===== config.mk =====
export PLATFORM = asap7
export DESIGN_NAME = mac_stream_flat
export DESIGN_NICKNAME = d
export VERILOG_FILES = /design/src/rtl/mac_stream_if.sv /design/src/rtl/mac_stream.sv /design/src/flat_wrapper.sv
export SDC_FILE = /design/constraint.sdc
export NUM_CORES = 1
export LEC_CHECK = 0
export BUFFER_PORTS_ARGS = -buffer_cell BUFx2_ASAP7_75t_R
export CAP_MARGIN = 0
export CORE_MARGIN = 1
export CORE_UTILIZATION = 52
export CORNER = BC
export CTS_CLUSTER_SIZE = 20
export DETAILED_ROUTE_END_ITERATION = 7
export PLACE_DENSITY_LB_ADDON = 0.2
export SETUP_SLACK_MARGIN = 2.0
export SLEW_MARGIN = 20
export SYNTH_ARGS = -nofsm -noshare
export SYNTH_HDL_FRONTEND = slang
export SYNTH_SLANG_ARGS = --single-unit

===== constraint.sdc =====
# times in ps, capacitances in fF
create_clock -name clk -period 1240 [get_ports clk]
set_clock_uncertainty 10 [all_clocks]
set_input_delay 248 -clock clk [delete_from_list [all_inputs] [get_ports clk]]
set_output_delay 248 -clock clk [all_outputs]
set_load 5 [all_outputs]

===== src/rtl/mac_stream_if.sv =====
// Stream bundle between a coefficient-pair source, the mac_stream block
// and the downstream reducer that consumes the dot-product result.
interface mac_stream_if #(
    parameter int W     = 16,
    parameter int WW    = 2 * W,
    parameter int CNT_W = 7
);
    logic [CNT_W-1:0]     cfg_len;
    logic                 in_valid;
    logic                 in_ready;
    logic signed [W-1:0]  in_a;
    logic signed [W-1:0]  in_b;
    logic                 in_sub;
    logic                 out_valid;
    logic                 out_ready;
    logic signed [WW-1:0] out_val;
    logic                 out_ovf;

    // Side that feeds coefficient pairs in and accepts results.
    modport master (
        output cfg_len, in_valid, in_a, in_b, in_sub, out_ready,
        input  in_ready, out_valid, out_val, out_ovf
    );

    // The accumulating block itself.
    modport slave (
        input  cfg_len, in_valid, in_a, in_b, in_sub, out_ready,
        output in_ready, out_valid, out_val, out_ovf
    );
endinterface


===== src/rtl/mac_stream.sv =====
// Streaming signed multiply-accumulate: one (a, b, sub) term per cycle,
// one WW-bit dot-product plus overflow flag per vector on a valid/ready port.
module mac_stream #(
    parameter int W     = 16,
    parameter int WW    = 2 * W,
    parameter int N_MAX = 64,
    parameter int CNT_W = $clog2(N_MAX + 1)
) (
    input logic         clk,
    input logic         reset,
    mac_stream_if.slave bus
);
    localparam int PW    = 2 * W;
    localparam int ACC_W = WW + CNT_W;

    typedef enum logic [1:0] {IDLE, ACCUM, FLUSH, HOLD} state_t;

    state_t                  state;
    logic [CNT_W-1:0]        len_q;
    logic [CNT_W-1:0]        count;
    logic signed [PW-1:0]    mult;
    logic signed [PW-1:0]    prod_p0;
    logic                    p_vld;
    logic signed [ACC_W-1:0] acc_p1;
    logic signed [ACC_W-1:0] prod_ext;
    logic signed [ACC_W-1:0] final_sum;
    logic                    fire;

    // Zero-length vectors still carry one term; oversize lengths clamp to N_MAX.
    function automatic logic [CNT_W-1:0] eff_len(input logic [CNT_W-1:0] len);
        if (len == '0)
            return CNT_W'(1);
        if (len > CNT_W'(N_MAX))
            return CNT_W'(N_MAX);
        return len;
    endfunction

    // Sum fits in WW signed bits only if the guard bits all copy the WW sign bit.
    function automatic logic ovf_of(input logic signed [ACC_W-1:0] sum);
        logic [CNT_W:0] top;
        top = sum[ACC_W-1:WW-1];
        return !((&top) || !(|top));
    endfunction

    assign fire      = bus.in_valid && bus.in_ready;
    assign mult      = PW'(bus.in_a) * PW'(bus.in_b);
    assign prod_ext  = {{(ACC_W - PW){prod_p0[PW-1]}}, prod_p0};
    assign final_sum = acc_p1 + prod_ext;

    // Stage P: register the (optionally negated) product of each accepted beat.
    always_ff @(posedge clk or posedge reset) begin
        if (reset) begin
            prod_p0 <= '0;
            p_vld   <= 1'b0;
        end else begin
            p_vld <= fire;
            if (fire)
                prod_p0 <= bus.in_sub ? -mult : mult;
        end
    end

    // Stage A: accumulate products; FLUSH folds in the last product and loads the result.
    always_ff @(posedge clk or posedge reset) begin
        if (reset) begin
            acc_p1      <= '0;
            bus.out_val <= '0;
            bus.out_ovf <= 1'b0;
        end else begin
            if (state == IDLE && fire)
                acc_p1 <= '0;
            else if (state == ACCUM && p_vld)
                acc_p1 <= final_sum;
            if (state == FLUSH) begin
                bus.out_val <= final_sum[WW-1:0];
                bus.out_ovf <= ovf_of(final_sum);
            end
        end
    end

    // Vector sequencing; in_ready and out_valid are registered from the next state.
    always_ff @(posedge clk or posedge reset) begin
        if (reset) begin
            state         <= IDLE;
            len_q         <= '0;
            count         <= '0;
            bus.in_ready  <= 1'b0;
            bus.out_valid <= 1'b0;
        end else begin
            case (state)
                IDLE: begin
                    bus.in_ready <= 1'b1;
                    if (fire) begin
                        len_q <= eff_len(bus.cfg_len);
                        count <= CNT_W'(1);
                        if (eff_len(bus.cfg_len) == CNT_W'(1)) begin
                            state        <= FLUSH;
                            bus.in_ready <= 1'b0;
                        end else begin
                            state <= ACCUM;
                        end
                    end
                end
                ACCUM: begin
                    if (fire) begin
                        count <= count + CNT_W'(1);
                        if (count + CNT_W'(1) == len_q) begin
                            state        <= FLUSH;
                            bus.in_ready <= 1'b0;
                        end
                    end
                end
                FLUSH: begin
                    state         <= HOLD;
                    bus.out_valid <= 1'b1;
                end
                HOLD: begin
                    if (bus.out_ready) begin
                        state         <= IDLE;
                        bus.out_valid <= 1'b0;
                        bus.in_ready  <= 1'b1;
                    end
                end
                default: begin
                    state         <= IDLE;
                    bus.in_ready  <= 1'b0;
                    bus.out_valid <= 1'b0;
                end
            endcase
        end
    end
endmodule

===== src/flat_wrapper.sv =====
// flat-port wrapper written by rule: the top's interface ports become plain ports
module mac_stream_flat 
#(
    parameter int W     = 16,
    parameter int WW    = 2 * W,
    parameter int N_MAX = 64,
    parameter int CNT_W = $clog2(N_MAX + 1)
)
  (clk, reset, bus_cfg_len, bus_in_valid, bus_in_a, bus_in_b, bus_in_sub, bus_out_ready, bus_in_ready, bus_out_valid, bus_out_val, bus_out_ovf);
  mac_stream_if #(.W(W), .WW(WW), .CNT_W(CNT_W)) bus_i ();
  input logic clk;
  input logic reset;
  input wire logic [$bits(bus_i.cfg_len)-1:0] bus_cfg_len;
  input wire logic [$bits(bus_i.in_valid)-1:0] bus_in_valid;
  input wire logic [$bits(bus_i.in_a)-1:0] bus_in_a;
  input wire logic [$bits(bus_i.in_b)-1:0] bus_in_b;
  input wire logic [$bits(bus_i.in_sub)-1:0] bus_in_sub;
  input wire logic [$bits(bus_i.out_ready)-1:0] bus_out_ready;
  output wire logic [$bits(bus_i.in_ready)-1:0] bus_in_ready;
  output wire logic [$bits(bus_i.out_valid)-1:0] bus_out_valid;
  output wire logic [$bits(bus_i.out_val)-1:0] bus_out_val;
  output wire logic [$bits(bus_i.out_ovf)-1:0] bus_out_ovf;
  assign bus_i.cfg_len = bus_cfg_len;
  assign bus_i.in_valid = bus_in_valid;
  assign bus_i.in_a = bus_in_a;
  assign bus_i.in_b = bus_in_b;
  assign bus_i.in_sub = bus_in_sub;
  assign bus_i.out_ready = bus_out_ready;
  assign bus_in_ready = bus_i.in_ready;
  assign bus_out_valid = bus_i.out_valid;
  assign bus_out_val = bus_i.out_val;
  assign bus_out_ovf = bus_i.out_ovf;
  mac_stream #(.W(W), .WW(WW), .N_MAX(N_MAX), .CNT_W(CNT_W)) u_core (.clk(clk), .reset(reset), .bus(bus_i));
endmodule

==> qor.csv, run 1 <==
stage,metric,value,unit
routing,drt drc,0,
placed_design,DP HPWL,4280,um
global_route,vias in the first global route,17400,
routing,mean routed wirelength per cell,2.00,um
status,outcome,"complete, no violations",
yosys,most frequent cell after synthesis,INVx1,
cells_and_area,antenna cells,0,
critical_path,R2R cell count,15,
yosys,Netlist Area Pre-Place,276,um2
cells_and_area,fraction of layout cells with a size suffix above 1,36.0,%
run,max capacitance violation total,0,
floorplanning,Die Y,25.0,um
sta,Worst-Margin Slew,197,ps
yosys,Cell variety after synth,44,
critical_path,CP startpoint kind,input pin,
floorplanning,FP Rows,85,
cts,Root Buffer,BUFx8,
floorplanning,I/O Pins,79,
routing,Routed M3 length,2710,um
placed_design,number of port buffers,78,
sta,Fin. Hold Viols,0,
yosys,Most used DFF post-synth,DFFASRHQNx1,
yosys,Synth area leader,FAx1,
sta,Slew HR,38.5,%
cells_and_area,Reg area,46.6,um2
routing,routed length on M4,417,um
floorplanning,core area,528,um2
sta,setup TNS,0,ps
yosys,"Async S/R FF share, synth",100,%
hold_path,Hold Path Sink,u_core.len_q[0]$_DFFE_PP0P_,
critical_path,Setup CP Type,in2reg,
floorplanning,Die X,25.0,um
hold_path,hold-critical path depth,1,
cts,H-tree levels,4,
sta,final slew viol count,0,
sta,RSZ-0062 raised after global routing,false,
critical_path,CP arrival,1101,ps
sta,min Tclk post-route,1071,ps
routing,via-per-instance ratio,7.03,
critical_path,Worst setup EP type,flip-flop,
critical_path,flop2flop setup slack,846,ps
global_route,GRT Overall Usage,10.4,%
critical_path,reg2reg start,u_core.prod_p0[0]$_DFFE_PP0P_,
placed_design,post-place setup slack,123,ps
routing,Starting DRT DRC Count,422,
cells_and_area,fillcell total,2812,
cells_and_area,area grow syn2layout,5.29,%
critical_path,Critical Path Fanout Max,28,
cts,cts hold-fix bufs,0,
yosys,Post-synth top cells,"INVx1, AND2x2, FAx1",
cts,clock slew seen by the registers of the worst setup and hold paths,10,ps
cts,clk buf depth,2,
cts,CTS tree,built,
yosys,Yosys reg bits,123,
yosys,synth top area cells,"FAx1, DFFASRHQNx1, AND2x2",
cts,post_cts resized,0,
routing,vias,18200,
yosys,post-synth top area share,17.2,%
cts,CTS Buf Count,17,
yosys,Syn. warnings,1,
yosys,post-synthesis sequential area ratio,16.9,%
cts,Post-CTS Setup Repair Bufs,0,
yosys,Syn Inst Count,2303,
routing,drt first pass iters,4,
cells_and_area,fin nets,2686,
routing,Routed Antenna Nets,0,
hold_path,hold_sp,u_core.len_q[0]$_DFFE_PP0P_,
routing,final wirelength,5180,um
global_route,pin count of the biggest net entering global routing,72,
sta,Fmax,934,MHz
yosys,Synth Area per Inst,0.120,um2
global_route,first-pass GRT wire length,8600,um
floorplanning,Initial Utilization,52.3,%
placed_design,routability cong.,0.593,
sta,final hold slack,33.9,ps
critical_path,Critical Path RT,1270,ps
sta,fin crit share,86.4,%
sta,final worst setup slack,169,ps
cells_and_area,area of the multi-input gates,200,um2
global_route,gr ovfl total,0,
cts,number of clock sinks,123,
hold_path,HP Class,reg2reg,
cts,Skew-Pair Late Insertion Delay,60,ps
sta,Final setup viols,0,
critical_path,reg-to-reg critical path endpoint,u_core.bus.out_ovf$_DFFE_PP0P_,
floorplanning,Die ar.,627,um2
routing,M2 wire length,1970,um
==> layout by cell type, fill, tap and decap left out, types with 4 or more instances in the layout <==
master	instances
BUFx3	5
INVx1	456
BUFx2	79
AO21x1	86
NAND3x1	10
OR2x2	50
OR4x1	21
NAND2x1	130
AND3x1	60
OR5x1	7
AND4x1	13
AOI21x1	17
OA21x2	101
AO221x1	6
FAx1	232
INVx5	5
OAI21x1	52
OA31x2	7
INVx4	4
AND2x2	248
OR3x1	73
XOR2x2	108
DFFASRHQNx1	123
XNOR2x1	8
TIEHIx1	123
BUFx16f	16
OAI22x1	15
XNOR2x2	131
AO32x1	9
AOI211x1	10
AO22x1	8
AO211x2	6
NOR2x1	78
NOR3x1	9
OA211x2	18
MAJx2	74
==> kinds of logic after synthesis <==
logic type / synth area share, %
AND/OR/NAND/NOR: 23.2
other: 0.0158
XOR/XNOR: 14.4
adder cells (fa/ha/maj): 20.7
AO/OA/AOI/OAI: 14.3
buffers and inverters: 10.5
flip-flops: 16.9
==> flip-flops by register name (all words and copies together) (netlist names), 2 cells and up <==
register	cells
u_core.prod_p0	32
u_core.count	7
u_core.len_q	7
u_core.state	2
u_core.acc_p1	39
u_core.bus.out_val	32
==> worst max-delay path: stages <==
cell	delay (ps)
BUFx2	35
AND2x2	32
FAx1	74
INVx1	46
XNOR2x2	34
XOR2x2	26
FAx1	90
INVx1	14
FAx1	84
FAx1	26
INVx1	22
FAx1	28
INVx1	9
AO33x2	31
MAJx2	21
XOR2x2	21
OR5x1	39
OR5x1	39
OR5x1	47
OR5x1	57
OA21x2	27
XOR2x2	24
AO21x1	13
==> layer usage <==
metal	vias to the layer above	track usage [%]	share of wire (%)
M1	6742	-	-
M2	10600	25.0	38
M3	869	22.3	52
M4	63	1.56	8.0
M5	0	1.77	1.7
M6	0	0	0
M7	-	0	0
==> stage by stage <==
step,cells,area (um2),util [%]
after floorplan,2425,281,-
final,2593,291,55.1
after detailed placement,2561,284,53.7
after global routing,2593,291,55.1
after global placement,2561,284,53.7
after CTS,2593,291,55.1
==> worst max-delay path by stage <==
stage	from	endpoint	slack [ps]	depth (start not counted)
after floorplan	bus_in_b[1]	u_core.prod_p0[30]$_DFFE_PP0P_	227	26
after global placement	bus_in_b[1]	u_core.prod_p0[25]$_DFFE_PP0P_	143	23
after detailed placement	bus_in_b[1]	u_core.prod_p0[25]$_DFFE_PP0P_	123	23
after CTS	bus_in_b[1]	u_core.prod_p0[25]$_DFFE_PP0P_	179	23
after global routing	bus_in_b[1]	u_core.prod_p0[25]$_DFFE_PP0P_	148	23
final	bus_in_b[1]	u_core.prod_p0[25]$_DFFE_PP0P_	169	23
==> area by class of cell <==
class | count | share of cell area, %
multi-input combinational | 1603 | 68.9
sequential | 123 | 16.0
inverter | 459 | 6.93
timing repair buffer | 83 | 2.11
clock buffer | 21 | 2.09
tie | 123 | 1.85
tap | 170 | 1.71
clock inverter | 11 | 0.346
Power of run 1 is not shown: default switching activity piles up to over one toggle a cycle in this logic, so the estimate is an artifact.
==> run 2: changes to the inputs <==
--- a/config.mk
+++ b/config.mk
@@ -5,8 +5,9 @@
 export SDC_FILE = /design/constraint.sdc
 export NUM_CORES = 1
 export LEC_CHECK = 0
+export ABC_AREA = 1
 export BUFFER_PORTS_ARGS = -buffer_cell BUFx2_ASAP7_75t_R
-export CAP_MARGIN = 0
+export CAP_MARGIN = 5
 export CORE_MARGIN = 1
 export CORE_UTILIZATION = 52
 export CORNER = BC
==> run 2 against run 1 <==
Effect of this change: critical path depth up 3; critical path type unchanged; hold slack worse by 5.3 ps; count of clock-buffer cells in the layout unchanged.
==> qor.csv, run 2 <==
stage,metric,value,unit
status,outcome,"complete, no violations",
placed_design,dpl cells,2601,
sta,final slew viol count,0,
cts,post_cts resized,0,
cells_and_area,fraction of layout cells with a size suffix above 1,28.7,%
critical_path,Worst setup EP type,flip-flop,
sta,Fin. Hold Viols,0,
cts,H-tree levels,4,
critical_path,CP startpoint kind,input pin,
routing,mean routed wirelength per cell,1.74,um
global_route,first-pass GRT wire length,7950,um
floorplanning,Initial Utilization,52.9,%
yosys,post-synth top area share,17.6,%
sta,Slew HR,30.2,%
critical_path,CP arrival,1007,ps
cells_and_area,biggest regs,"u_core.acc_p1 x39, u_core.bus.out_val x32, u_core.prod_p0 x32",
cts,CTS Buf Count,17,
critical_path,Setup CP Type,in2reg,
sta,min Tclk post-route,976,ps
cts,number of clock sinks,123,
cts,Post-CTS Setup Repair Bufs,0,
yosys,Netlist Area Pre-Place,269,um2
floorplanning,Die X,24.7,um
cts,clock slew seen by the registers of the worst setup and hold paths,9,ps
critical_path,most numerous cell on the critical path,NOR2x1,
yosys,Synth Area per Inst,0.116,um2
sta,fin crit share,78.7,%
global_route,gr ovfl total,0,
global_route,pin count of the biggest net entering global routing,74,
yosys,Synth area leader,FAx1,
hold_path,HP Class,reg2reg,
cts,CTS tree,built,
yosys,synth top area cells,"FAx1, DFFASRHQNx1, XOR2x2",
sta,RSZ-0062 raised after global routing,false,
critical_path,flop2flop setup slack,814,ps
sta,setup TNS,0,ps
cells_and_area,antenna cells,0,
floorplanning,FP Rows,83,
routing,via-per-instance ratio,6.50,
run,max capacitance violation total,0,
sta,Fmax,1020,MHz
floorplanning,core area,508,um2
yosys,"Async S/R FF share, synth",100,%
cells_and_area,fin nets,2730,
critical_path,Critical Path Fanout Max,16,
routing,Routed Antenna Nets,0,
yosys,Cell variety after synth,44,
yosys,most frequent cell after synthesis,INVx1,
routing,M2 wire length,1750,um
cells_and_area,area grow syn2layout,6.21,%
routing,drt first pass iters,4,
yosys,Syn Inst Count,2319,
sta,Worst-Margin Slew,223,ps
routing,routed length on M4,280,um
sta,Final setup viols,0,
yosys,post-synthesis sequential area ratio,17.4,%
critical_path,Crit path largest cell delay,126,ps
cells_and_area,number of flip-flops in the largest register,39,
routing,Starting DRT DRC Count,352,
cells_and_area,"leading cell type in the layout, fill and taps excluded",INVx1,
cells_and_area,Post-Layout Cell Count,2633,
yosys,Most used DFF post-synth,DFFASRHQNx1,
critical_path,Crit-path slowest cell,FAx1,
yosys,Post-synth top cells,"INVx1, AND2x2, FAx1",
global_route,vias in the first global route,17100,
floorplanning,Die Y,24.7,um
floorplanning,I/O Pins,79,
cts,Skew-Pair Late Insertion Delay,61,ps
cts,Root Buffer,BUFx8,
placed_design,number of port buffers,78,
routing,Routed M3 length,2440,um
routing,vias,17100,
floorplanning,Die ar.,612,um2
routing,drt drc,0,
yosys,Yosys reg bits,123,
global_route,GRT Overall Usage,9.59,%
cts,clk buf depth,2,
yosys,Syn. warnings,1,
cells_and_area,largest reg by FF count,u_core.acc_p1,
placed_design,routability cong.,0.569,
cts,cts hold-fix bufs,0,
critical_path,Critical Path RT,1271,ps
cells_and_area,most frequent cells in the layout,"INVx1, AND2x2, FAx1",
routing,final wirelength,4570,um
placed_design,DP HPWL,3900,um
[run 2: cell count changes in the layout (fill, tap and decap cells not counted), sizes merged, moves of 47 or more]
cell   change
NOR2     +130
INV      +123
XNOR2    -101
XOR2      +98
OA21      -78
OR3       -72
MAJ       -60
AND3      -47
[run 2: critical path, delay by kind of cell]
family | cells | cell delay (ps)
adder cells (fa/ha/maj) | 3 | 288
buffers and inverters | 4 | 90
XOR/XNOR | 3 | 109
AND/OR/NAND/NOR | 9 | 141
AO/OA/AOI/OAI | 7 | 120
[run 2: worst paths after layout]
kind	start	end	cells after the start
worst max-delay path	bus_in_b[2]	u_core.prod_p0[27]$_DFFE_PP0P_	26
worst min-delay path	u_core.bus.out_valid$_DFFE_PP0P_	u_core.bus.out_valid$_DFFE_PP0P_	1
worst max register to register	u_core.prod_p0[0]$_DFFE_PP0P_	u_core.bus.out_ovf$_DFFE_PP0P_	24
min in group asynchronous	reset	u_core.bus.out_val[1]$_DFFE_PP0P_	2
worst min register to register	u_core.bus.out_valid$_DFFE_PP0P_	u_core.bus.out_valid$_DFFE_PP0P_	1
max in group asynchronous	reset	u_core.acc_p1[24]$_DFFE_PP0P_	3
[run 2: cells by family after synthesis]
kind of cell / synth area share, %
other cells: 0.0163
compound gates: 14.4
flops: 17.4
simple gates: 23.3
buf+inv: 12.0
fa+ha+maj: 18.3
xor+xnor: 14.6
[run 2: cell type report]
| class | instances | area [um2] |
|---|---|---|
| sequential | 123 | 46.6 |
| clock inverter | 11 | 1.21 |
| multi-input combinational | 1526 | 190 |
| timing repair buffer | 80 | 5.86 |
| tap | 166 | 4.84 |
| inverter | 583 | 25.6 |
| tie | 123 | 5.38 |
| clock buffer | 21 | 6.08 |
| fill | 2788 | 223 |
[run 2: metal layers]
metal	vias up	global-route usage (%)	share of wire, %
M3	706	21.0	53
M2	9783	22.2	38
M5	2	2.01	2.3
M1	6542	-	-
M4	70	1.35	6.1
M6	2	0	0
M7	-	0	0.022
[run 2: stage by stage]
step / hold slack, ps / util, % / cell area (um2) / setup WS [ps]
CTS: 29.0 / 56.1 / 285 / 261
detailed placement: 28.8 / 54.7 / 278 / 203
finish: 28.6 / 56.1 / 285 / 264
global route: 30.7 / 56.1 / 285 / 235
global placement: 28.8 / 54.7 / 278 / 223
floorplan: 27.0 / - / 274 / 333
Power of run 2 is left out for the same reason.
==> run 3: changes to the inputs <==
==> constraint.sdc (replaced) <==
# times in ps, capacitances in fF
create_clock -name clk -period 950 [get_ports clk]
set_clock_uncertainty 10 [all_clocks]
set_input_delay 190 -clock clk [delete_from_list [all_inputs] [get_ports clk]]
set_output_delay 190 -clock clk [all_outputs]
set_load 5 [all_outputs]
==> run 3 against run 2 <==
Effect of this change: critical path type unchanged; highest routed layer is now M5; die area unchanged; largest cell class unchanged; non-clock buffer count increased by 4; register-to-register slack got worse by 290 ps; first-iteration DRC count increased by 0.85%; sequential share of layout area about the same; final cell count increased by 0.11%; setup slack got worse by 180 ps; via count decreased by 0.46%; hold slack got worse by 0.24 ps.
==> qor.csv, run 3 (synthesis gave the netlist of run 2 again) <==
stage,metric,value,unit
status,outcome,"complete, no violations",
cts,post_cts resized,0,
routing,Starting DRT DRC Count,355,
floorplanning,core area,508,um2
cells_and_area,fraction of layout cells with a size suffix above 1,28.8,%
cts,CTS Buf Count,17,
hold_path,HP Class,reg2reg,
cells_and_area,area grow syn2layout,6.26,%
cells_and_area,antenna cells,0,
critical_path,reg2reg start,u_core.prod_p0[0]$_DFFE_PP0P_,
cts,clk buf depth,2,
sta,final slew viol count,0,
placed_design,DP HPWL,3940,um
critical_path,Worst setup EP type,flip-flop,
cts,Post-CTS Setup Repair Bufs,0,
placed_design,routability cong.,0.592,
placed_design,Placed Area,278,um2
routing,final wirelength,4560,um
critical_path,Setup CP Type,in2reg,
floorplanning,Die ar.,612,um2
global_route,GRT Overall Usage,9.54,%
global_route,vias in the first global route,17100,
placed_design,post-place setup slack,29.2,ps
floorplanning,Die Y,24.7,um
floorplanning,Die X,24.7,um
sta,RSZ-0062 raised after global routing,false,
cells_and_area,biggest regs,"u_core.acc_p1 x39, u_core.bus.out_val x32, u_core.prod_p0 x32",
run,max capacitance violation total,0,
floorplanning,FP Rows,83,
critical_path,flop2flop setup slack,524,ps
routing,Routed M3 length,2420,um
routing,drt first pass iters,4,
cts,clock slew seen by the registers of the worst setup and hold paths,9,ps
cells_and_area,largest reg by FF count,u_core.acc_p1,
critical_path,Critical Path RT,979,ps
floorplanning,I/O Pins,79,
cts,Root Buffer,BUFx8,
sta,Fmax,1160,MHz
cts,number of clock sinks,123,
cts,H-tree levels,4,
cells_and_area,number of flip-flops in the largest register,39,
sta,setup TNS,0,ps
sta,fin crit share,91.0,%
cells_and_area,"leading cell type in the layout, fill and taps excluded",INVx1,
sta,min Tclk post-route,864,ps
critical_path,CP startpoint kind,input pin,
routing,vias,17000,
sta,Slew HR,28.8,%
global_route,first-pass GRT wire length,7930,um
sta,Final setup viols,0,
cts,CTS tree,built,
routing,via-per-instance ratio,6.46,
routing,mean routed wirelength per cell,1.73,um
cells_and_area,Final Cell Area,285,um2
hold_path,hold_sp,u_core.bus.out_valid$_DFFE_PP0P_,
sta,Fin. Hold Viols,0,
global_route,pin count of the biggest net entering global routing,74,
sta,final worst setup slack,85.7,ps
routing,M2 wire length,1750,um
floorplanning,Initial Utilization,52.9,%
cells_and_area,fin nets,2734,
cells_and_area,most frequent cells in the layout,"INVx1, AND2x2, FAx1",
cts,Skew-Pair Late Insertion Delay,63,ps
critical_path,Worst Setup SP,bus_in_b[2],
routing,drt drc,0,
placed_design,number of port buffers,78,
critical_path,CP arrival,893,ps
critical_path,Critical Path Fanout Max,16,
routing,routed length on M4,312,um
global_route,gr ovfl total,0,
cts,cts hold-fix bufs,0,
placed_design,dpl cells,2605,
routing,Routed Antenna Nets,0,
cells_and_area,Post-Layout Cell Count,2636,
sta,Worst-Margin Slew,228,ps
## run 3: cell count changes in the layout (fill, tap and decap cells not counted), sizes merged
cell / change
BUF: +6
INV: -2
CKINVDC: -1
## run 3: critical path, cell delays in order
cell     delay, ps
BUFx2           27
AND2x2          27
FAx1            41
INVx1           13
FAx1           120
NOR3x2          40
FAx1            41
INVx1           13
XOR2x2          29
FAx1            74
XOR2x1          36
NAND2x1         14
OAI21x1         14
NAND3x1         14
AOI21x1         10
OAI21x1         21
NOR2x1          13
AOI21x1         19
NOR2x1          17
NOR2x1          10
INVx1           10
NAND2x1         14
NOR3x1          19
AOI21x1         22
XOR2x1          21
AO21x2          16
## run 3: layout make-up
class / instances / area [um2]
clock buffer: 23 / 6.37
clock inverter: 8 / 0.685
fill: 2800 / 223
inverter: 583 / 25.6
multi-input combinational: 1526 / 190
sequential: 123 / 46.6
tap: 166 / 4.84
tie: 123 / 5.38
timing repair buffer: 84 / 6.21
## run 3: worst paths after layout
kind                                                          end  cells past startpoint
worst max register to register     u_core.bus.out_ovf$_DFFE_PP0P_                     24
worst min register to register   u_core.bus.out_valid$_DFFE_PP0P_                      1
max in group asynchronous          u_core.prod_p0[22]$_DFFE_PP0P_                      3
worst max-delay path               u_core.prod_p0[27]$_DFFE_PP0P_                     26
worst min-delay path             u_core.bus.out_valid$_DFFE_PP0P_                      1
min in group asynchronous       u_core.bus.out_val[1]$_DFFE_PP0P_                      2
## run 3: routing by layer
metal | vias up | share of wire (%) | GRT usage (%)
M1 | 6547 | - | -
M2 | 9728 | 38 | 22.5
M3 | 694 | 53 | 20.6
M4 | 58 | 6.8 | 1.46
M5 | 0 | 1.7 | 1.63
M6 | 0 | 0 | 0
M7 | - | 0 | 0
## run 3: through the flow
| step | utilization, % | hold WS [ps] |
|---|---|---|
| 2_1_floorplan | - | 27.0 |
| 3_3_place_gp | 54.8 | 28.5 |
| 3_5_place_dp | 54.8 | 28.3 |
| 4_1_cts | 56.2 | 28.5 |
| 5_1_grt | 56.2 | 30.1 |
| 6_report | 56.2 | 28.4 |
Power of run 3 is left out for the same reason.
